File: src/rtl/scarv_soc_pkg.sv
// Shared types and sizes for the SoC BRAM initiator: BRAM port width, response FIFO depth
// and the {error, rdata} response entry layout.
package scarv_soc_pkg;

    localparam int SCARV_SOC_BRAM_AW       = 14;
    localparam int SCARV_SOC_BRAM_RSP_DEPTH = 2;
    localparam int SCARV_SOC_RSP_RDATA_W   = 32;
    localparam int SCARV_SOC_RSP_ERROR_W   = 1;

    typedef struct packed {
        logic [SCARV_SOC_RSP_ERROR_W-1:0] error;
        logic [SCARV_SOC_RSP_RDATA_W-1:0] rdata;
    } bram_rsp_t;

    typedef enum logic {
        ACC_READ  = 1'b0,
        ACC_WRITE = 1'b1
    } acc_kind_e;

endpackage

File: src/rtl/scarv_soc_bram_initiator_if.sv
// Core/interconnect memory channel seen by the BRAM initiator: one request channel and
// one in-order response channel.
interface scarv_soc_bram_initiator_if;

    // Both channels use strict valid/ready: a beat transfers on a rising clock edge where
    // valid & ready are both high; once valid is raised, the payload holds until it transfers.
    logic        req_valid;
    logic        req_ready;
    logic [31:0] req_addr;
    logic        req_wen;
    logic [3:0]  req_strb;
    logic [31:0] req_wdata;

    logic        rsp_valid;
    logic        rsp_ready;
    logic [31:0] rsp_rdata;
    logic        rsp_error;

    modport master (
        output req_valid, req_addr, req_wen, req_strb, req_wdata, rsp_ready,
        input  req_ready, rsp_valid, rsp_rdata, rsp_error
    );

    modport slave (
        input  req_valid, req_addr, req_wen, req_strb, req_wdata, rsp_ready,
        output req_ready, rsp_valid, rsp_rdata, rsp_error
    );

endinterface

File: src/rtl/scarv_soc_bram_rsp_fifo.sv
// Two-entry response FIFO holding {error, rdata}. Push and pop may occur in the same
// cycle; the head is a direct read of the oldest entry.
module scarv_soc_bram_rsp_fifo
    import scarv_soc_pkg::*;
(
    input  logic      g_clk,
    input  logic      g_resetn,
    input  logic      push,
    input  bram_rsp_t push_data,
    input  logic      pop,
    output bram_rsp_t head,
    output logic [1:0] count
);

    bram_rsp_t mem [SCARV_SOC_BRAM_RSP_DEPTH];
    logic      wr_ptr;
    logic      rd_ptr;

    always_ff @(posedge g_clk or negedge g_resetn) begin
        if (!g_resetn) begin
            wr_ptr <= 1'b0;
            rd_ptr <= 1'b0;
            count  <= 2'd0;
        end else begin
            if (push) wr_ptr <= ~wr_ptr;
            if (pop)  rd_ptr <= ~rd_ptr;
            count <= count + {1'b0, push} - {1'b0, pop};
        end
    end

    // Storage needs no reset: entries are only read while count says they are live.
    always_ff @(posedge g_clk) begin
        if (push) mem[wr_ptr] <= push_data;
    end

    assign head = mem[rd_ptr];

endmodule

File: src/rtl/scarv_soc_bram_initiator.sv
// Bridge from a valid/ready memory channel to one single-port BRAM port, absorbing the
// 1-cycle read latency. Optional address range check: SCARV_SOC_BRAM_ADDR_CHECK_EN.
module scarv_soc_bram_initiator
    import scarv_soc_pkg::*;
#(
    parameter logic [31:0] BASE_ADDR = 32'h0000_0000,
    parameter int          DEPTH     = 1024,
    parameter int          AW        = SCARV_SOC_BRAM_AW
) (
    input  logic                    g_clk,
    input  logic                    g_resetn,
    scarv_soc_bram_initiator_if.slave bus,
    output logic                    bram_en,
    output logic [3:0]              bram_we,
    output logic [AW-1:0]           bram_addr,
    output logic [31:0]             bram_wdata,
    input  logic [31:0]             bram_rdata
);

    logic       req_fire;
    logic       in_range;
    logic       pending;
    acc_kind_e  pending_kind;
    logic       pending_err;
    bram_rsp_t  bypass;
    bram_rsp_t  head;
    bram_rsp_t  rsp;
    logic [1:0] fifo_count;
    logic       fifo_empty;
    logic       fifo_push;
    logic       fifo_pop;

`ifdef SCARV_SOC_BRAM_ADDR_CHECK_EN
    localparam logic [32:0] RANGE_LO = {1'b0, BASE_ADDR};
    localparam logic [32:0] RANGE_HI = RANGE_LO + 33'(DEPTH);

    assign in_range = ({1'b0, bus.req_addr} >= RANGE_LO) && ({1'b0, bus.req_addr} < RANGE_HI);
`else
    // Without the check the BRAM simply aliases; base and size only matter to the comparator.
    localparam logic [31:0] UNUSED_CFG = BASE_ADDR ^ 32'(DEPTH);
    logic unused_addr;

    assign unused_addr = ^{bus.req_addr[31:AW], bus.req_addr[1:0], UNUSED_CFG};
    assign in_range    = 1'b1;
`endif

    // Occupancy counts the access in flight at the BRAM, so a full FIFO can never overflow.
    assign bus.req_ready = g_resetn && ((fifo_count + {1'b0, pending}) < 2'd2);
    assign req_fire      = bus.req_valid & bus.req_ready;

    assign bram_en    = req_fire & in_range;
    assign bram_we    = (bram_en & bus.req_wen) ? bus.req_strb : 4'b0000;
    assign bram_addr  = {bus.req_addr[AW-1:2], 2'b00};
    assign bram_wdata = bus.req_wdata;

    always_ff @(posedge g_clk or negedge g_resetn) begin
        if (!g_resetn) begin
            pending      <= 1'b0;
            pending_kind <= ACC_READ;
            pending_err  <= 1'b0;
        end else begin
            pending      <= req_fire;
            pending_kind <= bus.req_wen ? ACC_WRITE : ACC_READ;
            pending_err  <= req_fire & ~in_range;
        end
    end

    always_comb begin
        bypass       = '0;
        bypass.error = pending_err;
        if (!pending_err && pending_kind == ACC_READ) bypass.rdata = bram_rdata;
    end

    assign fifo_empty = (fifo_count == 2'd0);
    assign fifo_pop   = ~fifo_empty & bus.rsp_ready;
    // bram_rdata is only valid this cycle, so an unconsumed bypass entry is captured now.
    assign fifo_push  = pending & ~(fifo_empty & bus.rsp_ready);

    scarv_soc_bram_rsp_fifo u_rsp_fifo (
        .g_clk     (g_clk),
        .g_resetn  (g_resetn),
        .push      (fifo_push),
        .push_data (bypass),
        .pop       (fifo_pop),
        .head      (head),
        .count     (fifo_count)
    );

    assign rsp           = fifo_empty ? bypass : head;
    assign bus.rsp_valid = ~fifo_empty | pending;
    assign bus.rsp_rdata = rsp.rdata;
    assign bus.rsp_error = rsp.error;

endmodule

File: src/flat_wrapper.sv
// flat-port wrapper written by rule: the top's interface ports become plain ports
module scarv_soc_bram_initiator_flat import scarv_soc_pkg::*;
#(
    parameter logic [31:0] BASE_ADDR = 32'h0000_0000,
    parameter int          DEPTH     = 1024,
    parameter int          AW        = SCARV_SOC_BRAM_AW
)
  (g_clk, g_resetn, bram_en, bram_we, bram_addr, bram_wdata, bram_rdata, bus_req_valid, bus_req_addr, bus_req_wen, bus_req_strb, bus_req_wdata, bus_rsp_ready, bus_req_ready, bus_rsp_valid, bus_rsp_rdata, bus_rsp_error);
  scarv_soc_bram_initiator_if bus_i ();
  input  logic g_clk;
  input  logic g_resetn;
  output logic bram_en;
  output logic [3:0] bram_we;
  output logic [AW-1:0] bram_addr;
  output logic [31:0] bram_wdata;
  input  logic [31:0] bram_rdata;
  input wire logic [$bits(bus_i.req_valid)-1:0] bus_req_valid;
  input wire logic [$bits(bus_i.req_addr)-1:0] bus_req_addr;
  input wire logic [$bits(bus_i.req_wen)-1:0] bus_req_wen;
  input wire logic [$bits(bus_i.req_strb)-1:0] bus_req_strb;
  input wire logic [$bits(bus_i.req_wdata)-1:0] bus_req_wdata;
  input wire logic [$bits(bus_i.rsp_ready)-1:0] bus_rsp_ready;
  output wire logic [$bits(bus_i.req_ready)-1:0] bus_req_ready;
  output wire logic [$bits(bus_i.rsp_valid)-1:0] bus_rsp_valid;
  output wire logic [$bits(bus_i.rsp_rdata)-1:0] bus_rsp_rdata;
  output wire logic [$bits(bus_i.rsp_error)-1:0] bus_rsp_error;
  assign bus_i.req_valid = bus_req_valid;
  assign bus_i.req_addr = bus_req_addr;
  assign bus_i.req_wen = bus_req_wen;
  assign bus_i.req_strb = bus_req_strb;
  assign bus_i.req_wdata = bus_req_wdata;
  assign bus_i.rsp_ready = bus_rsp_ready;
  assign bus_req_ready = bus_i.req_ready;
  assign bus_rsp_valid = bus_i.rsp_valid;
  assign bus_rsp_rdata = bus_i.rsp_rdata;
  assign bus_rsp_error = bus_i.rsp_error;
  scarv_soc_bram_initiator #(.BASE_ADDR(BASE_ADDR), .DEPTH(DEPTH), .AW(AW)) u_core (.g_clk(g_clk), .g_resetn(g_resetn), .bus(bus_i), .bram_en(bram_en), .bram_we(bram_we), .bram_addr(bram_addr), .bram_wdata(bram_wdata), .bram_rdata(bram_rdata));
endmodule
File: config.mk
export PLATFORM = asap7
export DESIGN_NAME = scarv_soc_bram_initiator_flat
export DESIGN_NICKNAME = d
export VERILOG_FILES = /design/src/rtl/scarv_soc_pkg.sv /design/src/rtl/scarv_soc_bram_initiator_if.sv /design/src/rtl/scarv_soc_bram_rsp_fifo.sv /design/src/rtl/scarv_soc_bram_initiator.sv /design/src/flat_wrapper.sv
export SDC_FILE = /design/constraint.sdc
export NUM_CORES = 1
export LEC_CHECK = 0
export ABC_AREA = 1
export ABC_CLOCK_PERIOD_IN_PS = 250
export BUFFER_PORTS_ARGS = -buffer_cell BUFx2_ASAP7_75t_R
export CORE_MARGIN = 1
export CORE_UTILIZATION = 43
export CORNER = BC
export CTS_CLUSTER_SIZE = 28
export DETAILED_ROUTE_END_ITERATION = 10
export PLACE_DENSITY_LB_ADDON = 0.08
export SYNTH_ARGS = -nofsm -noshare
export SYNTH_HDL_FRONTEND = slang
export SYNTH_HIERARCHICAL = 1
export SYNTH_MINIMUM_KEEP_SIZE = 0
export SYNTH_SLANG_ARGS = --single-unit
File: constraint.sdc
# times in ps, capacitances in fF
create_clock -name g_clk -period 250 [get_ports g_clk]
set_input_delay 25 -clock g_clk [delete_from_list [all_inputs] [get_ports g_clk]]
set_output_delay 25 -clock g_clk [all_outputs]
set_load 2 [all_outputs]
==> results by group, run 1 <==
Global route
  – Largest net degree at the start of global routing: 67
  – GRT Total Usage: 0.0683
  – Vias in the first global route: approximately 3700
  – Grt ovf: 0
  – First-pass GRT wire length: roughly 1700 um

STA
  – Unrepaired setup endpoints after global routing: no
  – FMAX: between 4 and 5 GHz
  – Hold Fails Final Rpt: 0
  – PnR worst setup slack: around 9.8 ps
  – Max-slew violations: 0
  – Slew margin rel.: 0.658
  – WHS: 2.83 ps
  – Final Cycle Share: 0.961
  – Post-route clock skew: roughly 2.8 ps
  – Final setup vio count: 0
  – Final Critical Period: approximately 240 ps
  – Total negative slack: 0 ps
  – Slew @ Worst Pin: between 100 and 150 ps

Yosys
  – Synth unique cells: 27
  – Seq/Total Area, Yosys: 0.355
  – Post-synth top area share: 0.317
  – Synth Instances: ~500
  – Main synth FF type: DFFHQNx1
  – Largest area contributor in the netlist: DFFHQNx1
  – Async SR Flop Fraction: 0.0833
  – Synth Warn #: 34
  – Ranking of synthesized cells by area: DFFHQNx1 (32%), AO21x1 (11%), NOR2x1 (10%)
  – Netlist Area Pre-Place: approximately 60 um^2
  – Avg Inst Size Synth: between 0.1 and 0.15 um^2
  – Synth Register Bits: just over 70

Finish
  – Final Util: 0.480
  – Final Non-Filler Cells: approximately 650
  – Register area: roughly 22 um^2
  – Proportion of layout cells with a drive suffix above 1: 0.454
  – Ant. Diodes: 0
  – Final net count: about 660
  – Multi-input gate area: 30.2 um^2
  – Filler Cells Inserted: just under 800
  – Final Cell Area: roughly 66 um^2
  – Layout area overhead: 8.60%

Drt
  – Antenna Nets Post-Route: 0
  – DR pass1 iterations: 2
  – Routed len/inst: between 1.5 and 2 um
  – Total number of vias: about 3900
  – M4 wire length: 70 um
  – Detailed-routing wirelength on M2: 470 um
  – Final wirelength: roughly 1100 um
  – Drt via density: ~6.0
  – Remaining DRCs: 0
  – Wire length on M3: 456 um
  – 1st-iter DRT viols: 81

Power
  – Leak: just over 40 nW
  – Power Density: 41300 mW/mm^2
  – Total power: around 2.7 mW
  – Max IR drop VDD: ~10 mV

Setup path
  – Reg2reg path depth: 8
  – Max stage delay cell, worst path: DFFASRHQNx1
  – Class of the most critical setup path: register to output pin
  – WP data required: 225 ps
  – Setup crit end kind: output pin
  – Critical Path, Cell by Cell: INVx2 > NOR2x2 > BUFx5 > AND2x2 > AO21x2 > BUFx2
  – Critical Path AT: approximately 220 ps
  – Crit path buffers/inverters: 3
  – Critical Path Source Type: register
  – Crit path max fanout: 34
  – Crit-path leading delay family: buffers and inverters
  – Worst path depth: 6
  – Crit path largest cell delay: approximately 48 ps

Flow run
  – MaxCap Viol Count: 0

Place
  – RD Place Congestion: about 0.5
  – Post-DP HPWL: slightly below 700 um
  – Total placed cells including tap cells: around 620
  – Number of port buffers: 80
  – Cell Area, Placed: around 63 um^2
  – Post-Place Worst Slack: about 19 ps

Die
  – Die Y: 13.9 um
  – Row cnt: 43
  – Chip width: between 10 and 15 um
  – IO Pins: 191
  – Core area: approximately 140 um^2
  – Starting Density: 0.442
  – Die area: 193 um^2

CTS
  – Clk slew on worst S/H paths: ~17 ps
  – CTS Root Cell: BUFx4
  – CTS sink count: 72
  – CTS tree: built
  – Total CTS buffers: 9
  – CTS max path bufs: 2
  – H-tree depth: 3
  – Clk Latency, worst-skew pair: approximately 47 ps

Run status
  – Status: complete, no violations

Worst hold path
  – Tightest Hold Check Type: input port to register
  – Hold-critical path depth: 3
power breakdown:
part / internal, mW / switching [mW] / leakage (nW)
clock network: 0.158 / 0.153 / 1.35
logic: 0.809 / 0.653 / 28.2
registers: 0.794 / 0.155 / 10.8
total: 1.76 / 0.961 / 40.3
flip-flops by register name, indices dropped and copies added (netlist names):
signal                    count
u_core/pending                1
u_core/pending_kind           1
u_core/u_rsp_fifo/count       2
u_core/u_rsp_fifo/mem        66
u_core/u_rsp_fifo/rd_ptr      1
u_core/u_rsp_fifo/wr_ptr      1
cells in the final DEF (no fill, tap or decap), types with 2 or more instances in the layout:
master       instances
DFFASRHQNx1          6
INVx2                6
INVx1               39
TIELOx1              4
OA21x2              34
BUFx4                9
BUFx6f               2
NOR2x1              72
TIEHIx1              6
BUFx4f               4
AND2x2              57
AO21x2              24
BUFx3                8
NAND2x1             35
AND2x4              10
DFFHQNx1            66
BUFx2               87
INVx3                2
AO21x1              74
XNOR2x2              2
XOR2x2               4
cell usage after synthesis (all sizes together), types with 4 or more instances:
cell       instances
NAND2             35
BUF               76
INV               46
XOR2               4
OA21              34
DFFASRHQN          6
AO21              98
AND2              67
NOR2              73
DFFHQN            66
metal layers:
metal,up-vias,global-route usage,part of all wire
M1,1626,-,-
M2,1958,0.154,0.44
M3,147,0.123,0.43
M4,120,0.0238,0.066
M5,18,0.0342,0.055
M6,0,0.00294,0.0028
M7,-,0,0
kinds of logic (layout without fill, tap and decap cells):
logic type	after synthesis	count (layout)	share of synthesized area
AOI/OAI and AO/OA	134	134	0.208
other	3	10	0.00216
and+or+nand+nor	178	178	0.273
xor gates and xnor gates	6	6	0.0159
DFF	72	72	0.355
buffers and inverters	122	159	0.146
cell type report:
class	count	area share
clock buffers	15	0.0257
tie cells	10	0.00664
well taps	86	0.0381
multi-input cells	318	0.458
repair buffers	97	0.112
clock inverters	1	0.00111
inverters	46	0.0323
flip-flops and latches	72	0.327
final timing paths:
kind                                        startpoint                     endpoint  slack (ps)
setup / recovery            u_core/u_rsp_fifo/count[1]            bus_rsp_rdata[21]          10
hold / removal                           bram_rdata[1]  u_core/u_rsp_fifo/mem[0][1]           3
setup reg to reg            u_core/u_rsp_fifo/count[1]  u_core/u_rsp_fifo/mem[1][2]          27
hold reg to reg            u_core/u_rsp_fifo/mem[1][0]  u_core/u_rsp_fifo/mem[1][0]          46
max in group asynchronous                     g_resetn     u_core/u_rsp_fifo/rd_ptr         228
min in group asynchronous                     g_resetn               u_core/pending           7
worst register-to-register path: cells and delay by family, from the launching register on:
family          cells  stage delay [ps]
buf+inv             3               32
flops               1               48
compound gates      2               38
simple gates        3               98
repair_timing:
action | 4_1_cts | 5_1_grt
hold buffers | 6 | 0
pin swaps | 0 | 0
hold endpoints to repair | 8 | 0
setup endpoints to repair | 32 | 32
gates resized for setup | 5 | 0
setup buffers | 0 | 2
(Power assumes the default switching activity.)
==> inputs of run 2 (changes only) <==
Settings changed: BUFFER_PORTS_ARGS -buffer_cell BUFx2_ASAP7_75t_R to default, DONT_BUFFER_PORTS from default to 1.
==> run 2 against run 1 <==
  * Critical path depth shrank 1
  * Flip-flop and latch count is the same
  * Core utilization shrank 2.6 points
  * Largest cell class unchanged
  * Total power shrank 7.7%
  * Largest power group unchanged
  * Clock power shrank 7.4%
  * Global-route usage shrank 0.059 points
  * Via count shrank 3.7%
  * Sequential share of layout area grew 1.8 points
  * Highest routed layer unchanged
==> results by group, run 2 (same netlist as run 1, synthesis figures left out) <==
Run status
  – Status: complete, no violations (unchanged)

Power
  – Power Density: 40300 mW/mm^2 (was 41300 mW/mm^2)
  – Max IR drop VDD: 8.77 mV (was 9.98 mV)
  – Leak: 38.1 nW (was 40.3 nW)

STA
  – Final Cycle Share: 0.957 (was 0.961)
  – Total negative slack: 0 ps (unchanged)
  – Hold Fails Final Rpt: 0 (unchanged)
  – Unrepaired setup endpoints after global routing: no (unchanged)
  – Post-route clock skew: 2.60 ps (was 2.80 ps)
  – Max-slew violations: 0 (unchanged)
  – Slew @ Worst Pin: 92.2 ps (was 109 ps)
  – Final Critical Period: 239 ps (was 240 ps)
  – FMAX: 4.18 GHz (was 4.16 GHz)
  – Final setup vio count: 0 (unchanged)
  – Slew margin rel.: 0.712 (was 0.658)

Finish
  – Proportion of layout cells with a drive suffix above 1: 0.404 (was 0.454)
  – Largest regs: u_core/u_rsp_fifo/mem: 66 flops, u_core/u_rsp_fifo/count: 2 flops (unchanged)
  – Top reg by flops: u_core/u_rsp_fifo/mem (unchanged)
  – Ant. Diodes: 0 (unchanged)
  – Layout area overhead: 2.79% (was 8.60%)
  – Most common cell after layout, fill and taps aside: AO21x1 (was BUFx2)
  – Final net count: 613 (was 659)
  – Most frequent cells in the layout: AO21x1 (74), NOR2x1 (72), DFFHQNx1 (66) (was BUFx2 (87), AO21x1 (74), NOR2x1 (72))
  – Max FFs per register: 66 (unchanged)
  – Final Cell Area: 62.4 um^2 (was 65.9 um^2)

Die
  – Die Y: 13.9 um (unchanged)
  – Row cnt: 43 (unchanged)
  – Die area: 193 um^2 (unchanged)
  – Chip width: 13.9 um (unchanged)
  – Starting Density: 0.442 (unchanged)
  – IO Pins: 191 (unchanged)
  – Core area: 137 um^2 (unchanged)

Place
  – Cell Area, Placed: 57.6 um^2 (was 63.5 um^2)
  – Number of port buffers: 0 (was 80)
  – RD Place Congestion: 0.526 (was 0.515)
  – Post-DP HPWL: 645 um (was 675 um)

Setup path
  – Critical Path AT: 214 ps (was 215 ps)
  – Crit path buffers/inverters: 2 (was 3)
  – Max stage delay cell, worst path: DFFASRHQNx1 (unchanged)
  – Crit-path leading delay family: buffers and inverters (unchanged)
  – Crit path largest cell delay: 47 ps (was 48 ps)
  – Critical Path Source Type: register (unchanged)
  – Class of the most critical setup path: register to output pin (unchanged)
  – Crit path max fanout: 33 (was 34)
  – Setup crit end kind: output pin (unchanged)
  – WP data required: 225 ps (about the same)
  – Critical Path, Cell by Cell: INVx1 > NOR2x2 > BUFx5 > AND2x2 > AO21x2 (was INVx2 > NOR2x2 > BUFx5 > AND2x2 > AO21x2 > BUFx2)

Drt
  – 1st-iter DRT viols: 53 (was 81)
  – Antenna Nets Post-Route: 0 (unchanged)
  – Total number of vias: 3724 (was 3869)
  – Routed len/inst: 1.73 um (was 1.64 um)
  – Remaining DRCs: 0 (unchanged)
  – DR pass1 iterations: 2 (unchanged)
  – Drt via density: 6.22 (was 6.00)
  – Final wirelength: 1040 um (was 1060 um)

CTS
  – Clk Latency, worst-skew pair: 46 ps (was 47 ps)
  – H-tree depth: 3 (unchanged)
  – Total CTS buffers: 9 (unchanged)
  – CTS sink count: 72 (unchanged)
  – CTS max path bufs: 2 (unchanged)
  – CTS Root Cell: BUFx4 (unchanged)
  – CTS tree: built (unchanged)
  – Clk slew on worst S/H paths: 17 ps (about the same)

Global route
  – Grt ovf: 0 (unchanged)
  – GRT Total Usage: 0.0677 (was 0.0683)
  – First-pass GRT wire length: 1660 um (was 1700 um)
  – Vias in the first global route: 3492 (was 3729)
  – Largest net degree at the start of global routing: 67 (unchanged)

Flow run
  – MaxCap Viol Count: 0 (unchanged)

Worst hold path
  – Tightest Hold Check Type: input port to register (unchanged)
## run 2: changes by cell type in the layout (fill, tap and decap cells not counted), sizes merged
cell  previous run  this run
BUF            112        67
INV             47        46
## run 2: final cells by class
class                      count  area, um^2
clock buffer                  16        1.59
fill                         731        74.9
tap                           86        2.51
sequential                    72        21.5
inverter                      46        2.11
multi-input combinational    318        30.2
timing repair buffer          51        4.04
tie                           10       0.437
## run 2: power breakdown
part	internal (mW)	switching [mW]	total, mW
Sequential	0.795	0.155	0.950
Clock	0.143	0.145	0.288
Combinational	0.666	0.609	1.27
Total	1.60	0.910	2.51
## run 2: worst register-to-register path: cells and delay by family (launching register included)
| family | cells | stage delay, ps |
|---|---|---|
| buffers and inverters | 3 | 40 |
| AO/OA/AOI/OAI | 2 | 37 |
| flip-flops | 1 | 47 |
| AND/OR/NAND/NOR | 3 | 93 |
## run 2: stage by stage
stage	cells	power (mW)	setup WS (ps)	hold slack, ps	utilization
after floorplan	522	2.21	5.50	8.10	-
after global placement	540	2.23	25.1	8.29	0.420
after detailed placement	540	2.23	23.2	8.27	0.420
after CTS	598	2.54	2.35	0.949	0.454
after global routing	599	2.62	0.0225	0.540	0.454
final	599	2.51	10.7	3.78	0.454
## run 2: final timing paths
| kind | from | endpoint | slack [ps] | cells after the start |
|---|---|---|---|---|
| worst min-delay path | bram_rdata[29] | u_core/u_rsp_fifo/mem[0][29] | 4 | 3 |
| worst max-delay path | u_core/u_rsp_fifo/count[1] | bus_rsp_rdata[26] | 11 | 5 |
| min in group asynchronous | g_resetn | u_core/u_rsp_fifo/count[0] | 7 | 4 |
| max in group asynchronous | g_resetn | u_core/u_rsp_fifo/wr_ptr | 229 | 4 |
| worst min register to register | u_core/u_rsp_fifo/mem[1][0] | u_core/u_rsp_fifo/mem[1][0] | 46 | 2 |
| worst max register to register | u_core/u_rsp_fifo/count[1] | u_core/u_rsp_fifo/mem[1][23] | 26 | 8 |
## run 2: timing repair
item,in CTS,in global routing
setup buffers,0,0
hold buffers,42,1
resized for setup,1,2
endpoints found under the hold margin,72,1
setup endpoints to repair,32,32
## run 2: metal layers
metal | global-route usage | vias up | routed length (um)
M3 | 0.120 | 160 | 437
M1 | - | 1534 | -
M7 | 0 | - | 0
M6 | 0.00294 | 0 | 3
M2 | 0.151 | 1894 | 455
M4 | 0.0248 | 118 | 73
M5 | 0.0379 | 18 | 69
==> inputs of run 3 (changes only) <==
Settings changed: MAX_ROUTING_LAYER from default to M5.
==> run 3 against run 2 <==
  * Flip-flop and latch count is the same
  * Cell area is essentially flat
  * Setup slack gained 0.075 ps
  * Critical path type unchanged
  * First-iteration DRC count shrank 11%
  * Sequential power is essentially flat
  * Critical path depth is the same
  * Clock skew grew 0.61 ps
  * Register-to-register slack lost 2 ps
  * Maximum frequency is essentially flat
==> results by group, run 3 (same netlist as run 1, synthesis figures left out) <==
Drt
  – DR pass1 iterations: 3 (was 2)
  – Wire length on M3: 451 um (was 437 um)
  – Remaining DRCs: 0 (unchanged)
  – Detailed-routing wirelength on M2: 462 um (was 455 um)
  – 1st-iter DRT viols: 47 (was 53)
  – Drt via density: 6.21 (was 6.22)
  – M4 wire length: 72 um (was 73 um)
  – Routed len/inst: 1.76 um (was 1.73 um)
  – Final wirelength: 1050 um (was 1040 um)
  – Total number of vias: 3719 (was 3724)
  – Antenna Nets Post-Route: 0 (unchanged)

STA
  – Total negative slack: 0 ps (unchanged)
  – Hold Fails Final Rpt: 0 (unchanged)
  – Unrepaired setup endpoints after global routing: no (unchanged)
  – Final setup vio count: 0 (unchanged)
  – Final Cycle Share: 0.957 (about the same)
  – Max-slew violations: 0 (unchanged)
  – FMAX: 4.18 GHz (about the same)
  – Post-route clock skew: 3.21 ps (was 2.60 ps)
  – Slew @ Worst Pin: 99.3 ps (was 92.2 ps)
  – Slew margin rel.: 0.690 (was 0.712)
  – Final Critical Period: 239 ps (about the same)

CTS
  – Clk Latency, worst-skew pair: 47 ps (was 46 ps)
  – CTS max path bufs: 2 (unchanged)
  – Clk slew on worst S/H paths: 17 ps (about the same)
  – H-tree depth: 3 (unchanged)
  – CTS tree: built (unchanged)
  – CTS sink count: 72 (unchanged)
  – CTS Root Cell: BUFx4 (unchanged)
  – Total CTS buffers: 9 (unchanged)

Flow run
  – MaxCap Viol Count: 0 (unchanged)

Die
  – Starting Density: 0.442 (unchanged)
  – Die area: 193 um^2 (unchanged)
  – Core area: 137 um^2 (unchanged)
  – Chip width: 13.9 um (unchanged)
  – IO Pins: 191 (unchanged)
  – Die Y: 13.9 um (unchanged)
  – Row cnt: 43 (unchanged)

Global route
  – First-pass GRT wire length: 1680 um (was 1660 um)
  – Grt ovf: 0 (unchanged)
  – Vias in the first global route: 3535 (was 3492)
  – GRT Total Usage: 0.0895 (was 0.0677)
  – Largest net degree at the start of global routing: 67 (unchanged)

Power
  – Sequential Power Share: 0.380 (was 0.378)
  – P_int: 1.59 mW (was 1.60 mW)
  – Switch Pwr: 0.913 mW (was 0.910 mW)
  – Power Density: 40200 mW/mm^2 (was 40300 mW/mm^2)
  – Max IR drop VDD: 8.53 mV (was 8.77 mV)
  – Sw Ratio: 0.365 (was 0.362)
  – Clk pwr share: 0.110 (was 0.115)
  – Comb power frac: 0.510 (was 0.507)
  – Leak: 38.0 nW (was 38.1 nW)

Setup path
  – WP data required: 225 ps (about the same)
  – Class of the most critical setup path: register to output pin (unchanged)
  – Critical Path AT: 214 ps (about the same)
  – Max stage delay cell, worst path: DFFASRHQNx1 (unchanged)
  – Crit path max fanout: 33 (unchanged)
  – Critical Path, Cell by Cell: INVx2 > NOR2x2 > BUFx5 > AND2x2 > AO21x2 (was INVx1 > NOR2x2 > BUFx5 > AND2x2 > AO21x2)
  – FF-to-FF setup slack: 24 ps (was 26 ps)
  – Critical Path Source Type: register (unchanged)
  – Crit path largest cell delay: 52 ps (was 47 ps)
  – Setup crit end kind: output pin (unchanged)
  – Crit path from: u_core/u_rsp_fifo/count[0] (was u_core/u_rsp_fifo/count[1])
  – Worst flop-to-flop path startpoint: u_core/u_rsp_fifo/count[0] (was u_core/u_rsp_fifo/count[1])

Run status
  – Status: complete, no violations (unchanged)

Finish
  – Most frequent cells in the layout: AO21x1 (74), NOR2x1 (72), DFFHQNx1 (66) (unchanged)
  – Largest regs: u_core/u_rsp_fifo/mem: 66 flops, u_core/u_rsp_fifo/count: 2 flops (unchanged)
  – Proportion of layout cells with a drive suffix above 1: 0.405 (was 0.404)
  – Most common cell after layout, fill and taps aside: AO21x1 (unchanged)
  – Layout area overhead: 2.69% (was 2.79%)
  – Filler Cells Inserted: 711 (was 731)
  – Max FFs per register: 66 (unchanged)
  – Top reg by flops: u_core/u_rsp_fifo/mem (unchanged)
  – Register area: 21.5 um^2 (unchanged)
  – Final net count: 613 (unchanged)
  – Final Util: 0.454 (about the same)
  – Multi-input gate area: 30.2 um^2 (unchanged)
  – Ant. Diodes: 0 (unchanged)

Place
  – Post-DP HPWL: 643 um (was 645 um)
  – Number of port buffers: 0 (unchanged)
  – RD Place Congestion: 0.568 (was 0.526)

Worst hold path
  – Tightest Hold Check Type: input port to register (unchanged)
  – Hold_sp: bus_rsp_ready (was bram_rdata[29])
run 3: cell count changes in the layout (fill, tap and decap cells not counted):
cell,change
BUFx4f,+2
INVx2,+1
BUFx2,-1
INVx1,-1
BUFx12,-1
run 3: cell type report:
class,instances,area share
inverter,46,0.0342
multi-input combinational,318,0.484
sequential,72,0.345
tap,86,0.0402
timing repair buffer,51,0.0648
clock buffer,16,0.0243
tie,10,0.00702
run 3: power groups by stage:
stage                     Sequential [mW]  Clock [mW]  Combinational (mW)
after floorplan                     0.957           0                1.25
after global placement              0.965           0                1.26
after detailed placement            0.966           0                1.27
after CTS                           0.951       0.283                1.29
after global routing                0.964       0.296                1.35
final                               0.952       0.276                1.28
run 3: stage by stage:
step / std cells / total power, mW / worst slack [ps] / hold WS [ps] / instance area, um^2
3_3_place_gp: 540 / 2.23 / 25.0 / 8.30 / 57.6
2_1_floorplan: 522 / 2.21 / 5.50 / 8.10 / 61.0
5_1_grt: 599 / 2.61 / 3.38 / 0.200 / 62.3
6_report: 599 / 2.50 / 10.8 / 2.75 / 62.3
3_5_place_dp: 540 / 2.23 / 23.7 / 8.30 / 57.6
4_1_cts: 598 / 2.52 / 2.11 / 0.950 / 62.2
run 3: metal layers:
metal	GRT usage	vias up	share of wire
M6	-	0	0
M7	-	-	0
M4	0.0252	135	0.068
M2	0.157	1896	0.44
M1	-	1534	-
M5	0.0349	0	0.062
M3	0.123	154	0.43
run 3: final timing paths:
| check | end | cells after the start |
|---|---|---|
| max | bus_rsp_rdata[21] | 5 |
| min | u_core/u_rsp_fifo/rd_ptr | 3 |
| max reg2reg | u_core/u_rsp_fifo/mem[1][28] | 8 |
| min reg2reg | u_core/u_rsp_fifo/mem[1][0] | 2 |
| max in group asynchronous | u_core/u_rsp_fifo/wr_ptr | 4 |
| min in group asynchronous | u_core/u_rsp_fifo/count[0] | 4 |
run 3: what timing repair did:
| item | 4_1_cts | 5_1_grt |
|---|---|---|
| endpoints found under the setup margin | 32 | 32 |
| setup buffers | 0 | 0 |
| hold endpoints to repair | 72 | 1 |
| hold buffers | 42 | 1 |
| gates resized for setup | 1 | 3 |
| cloned | 0 | 0 |
run 3: worst max-delay path: cells and delay by family (launching register included):
kind | cells | cell delay [ps]
AOI/OAI and AO/OA | 1 | 20
buffers and inverters | 2 | 48
DFF | 1 | 52
and+or+nand+nor | 2 | 38
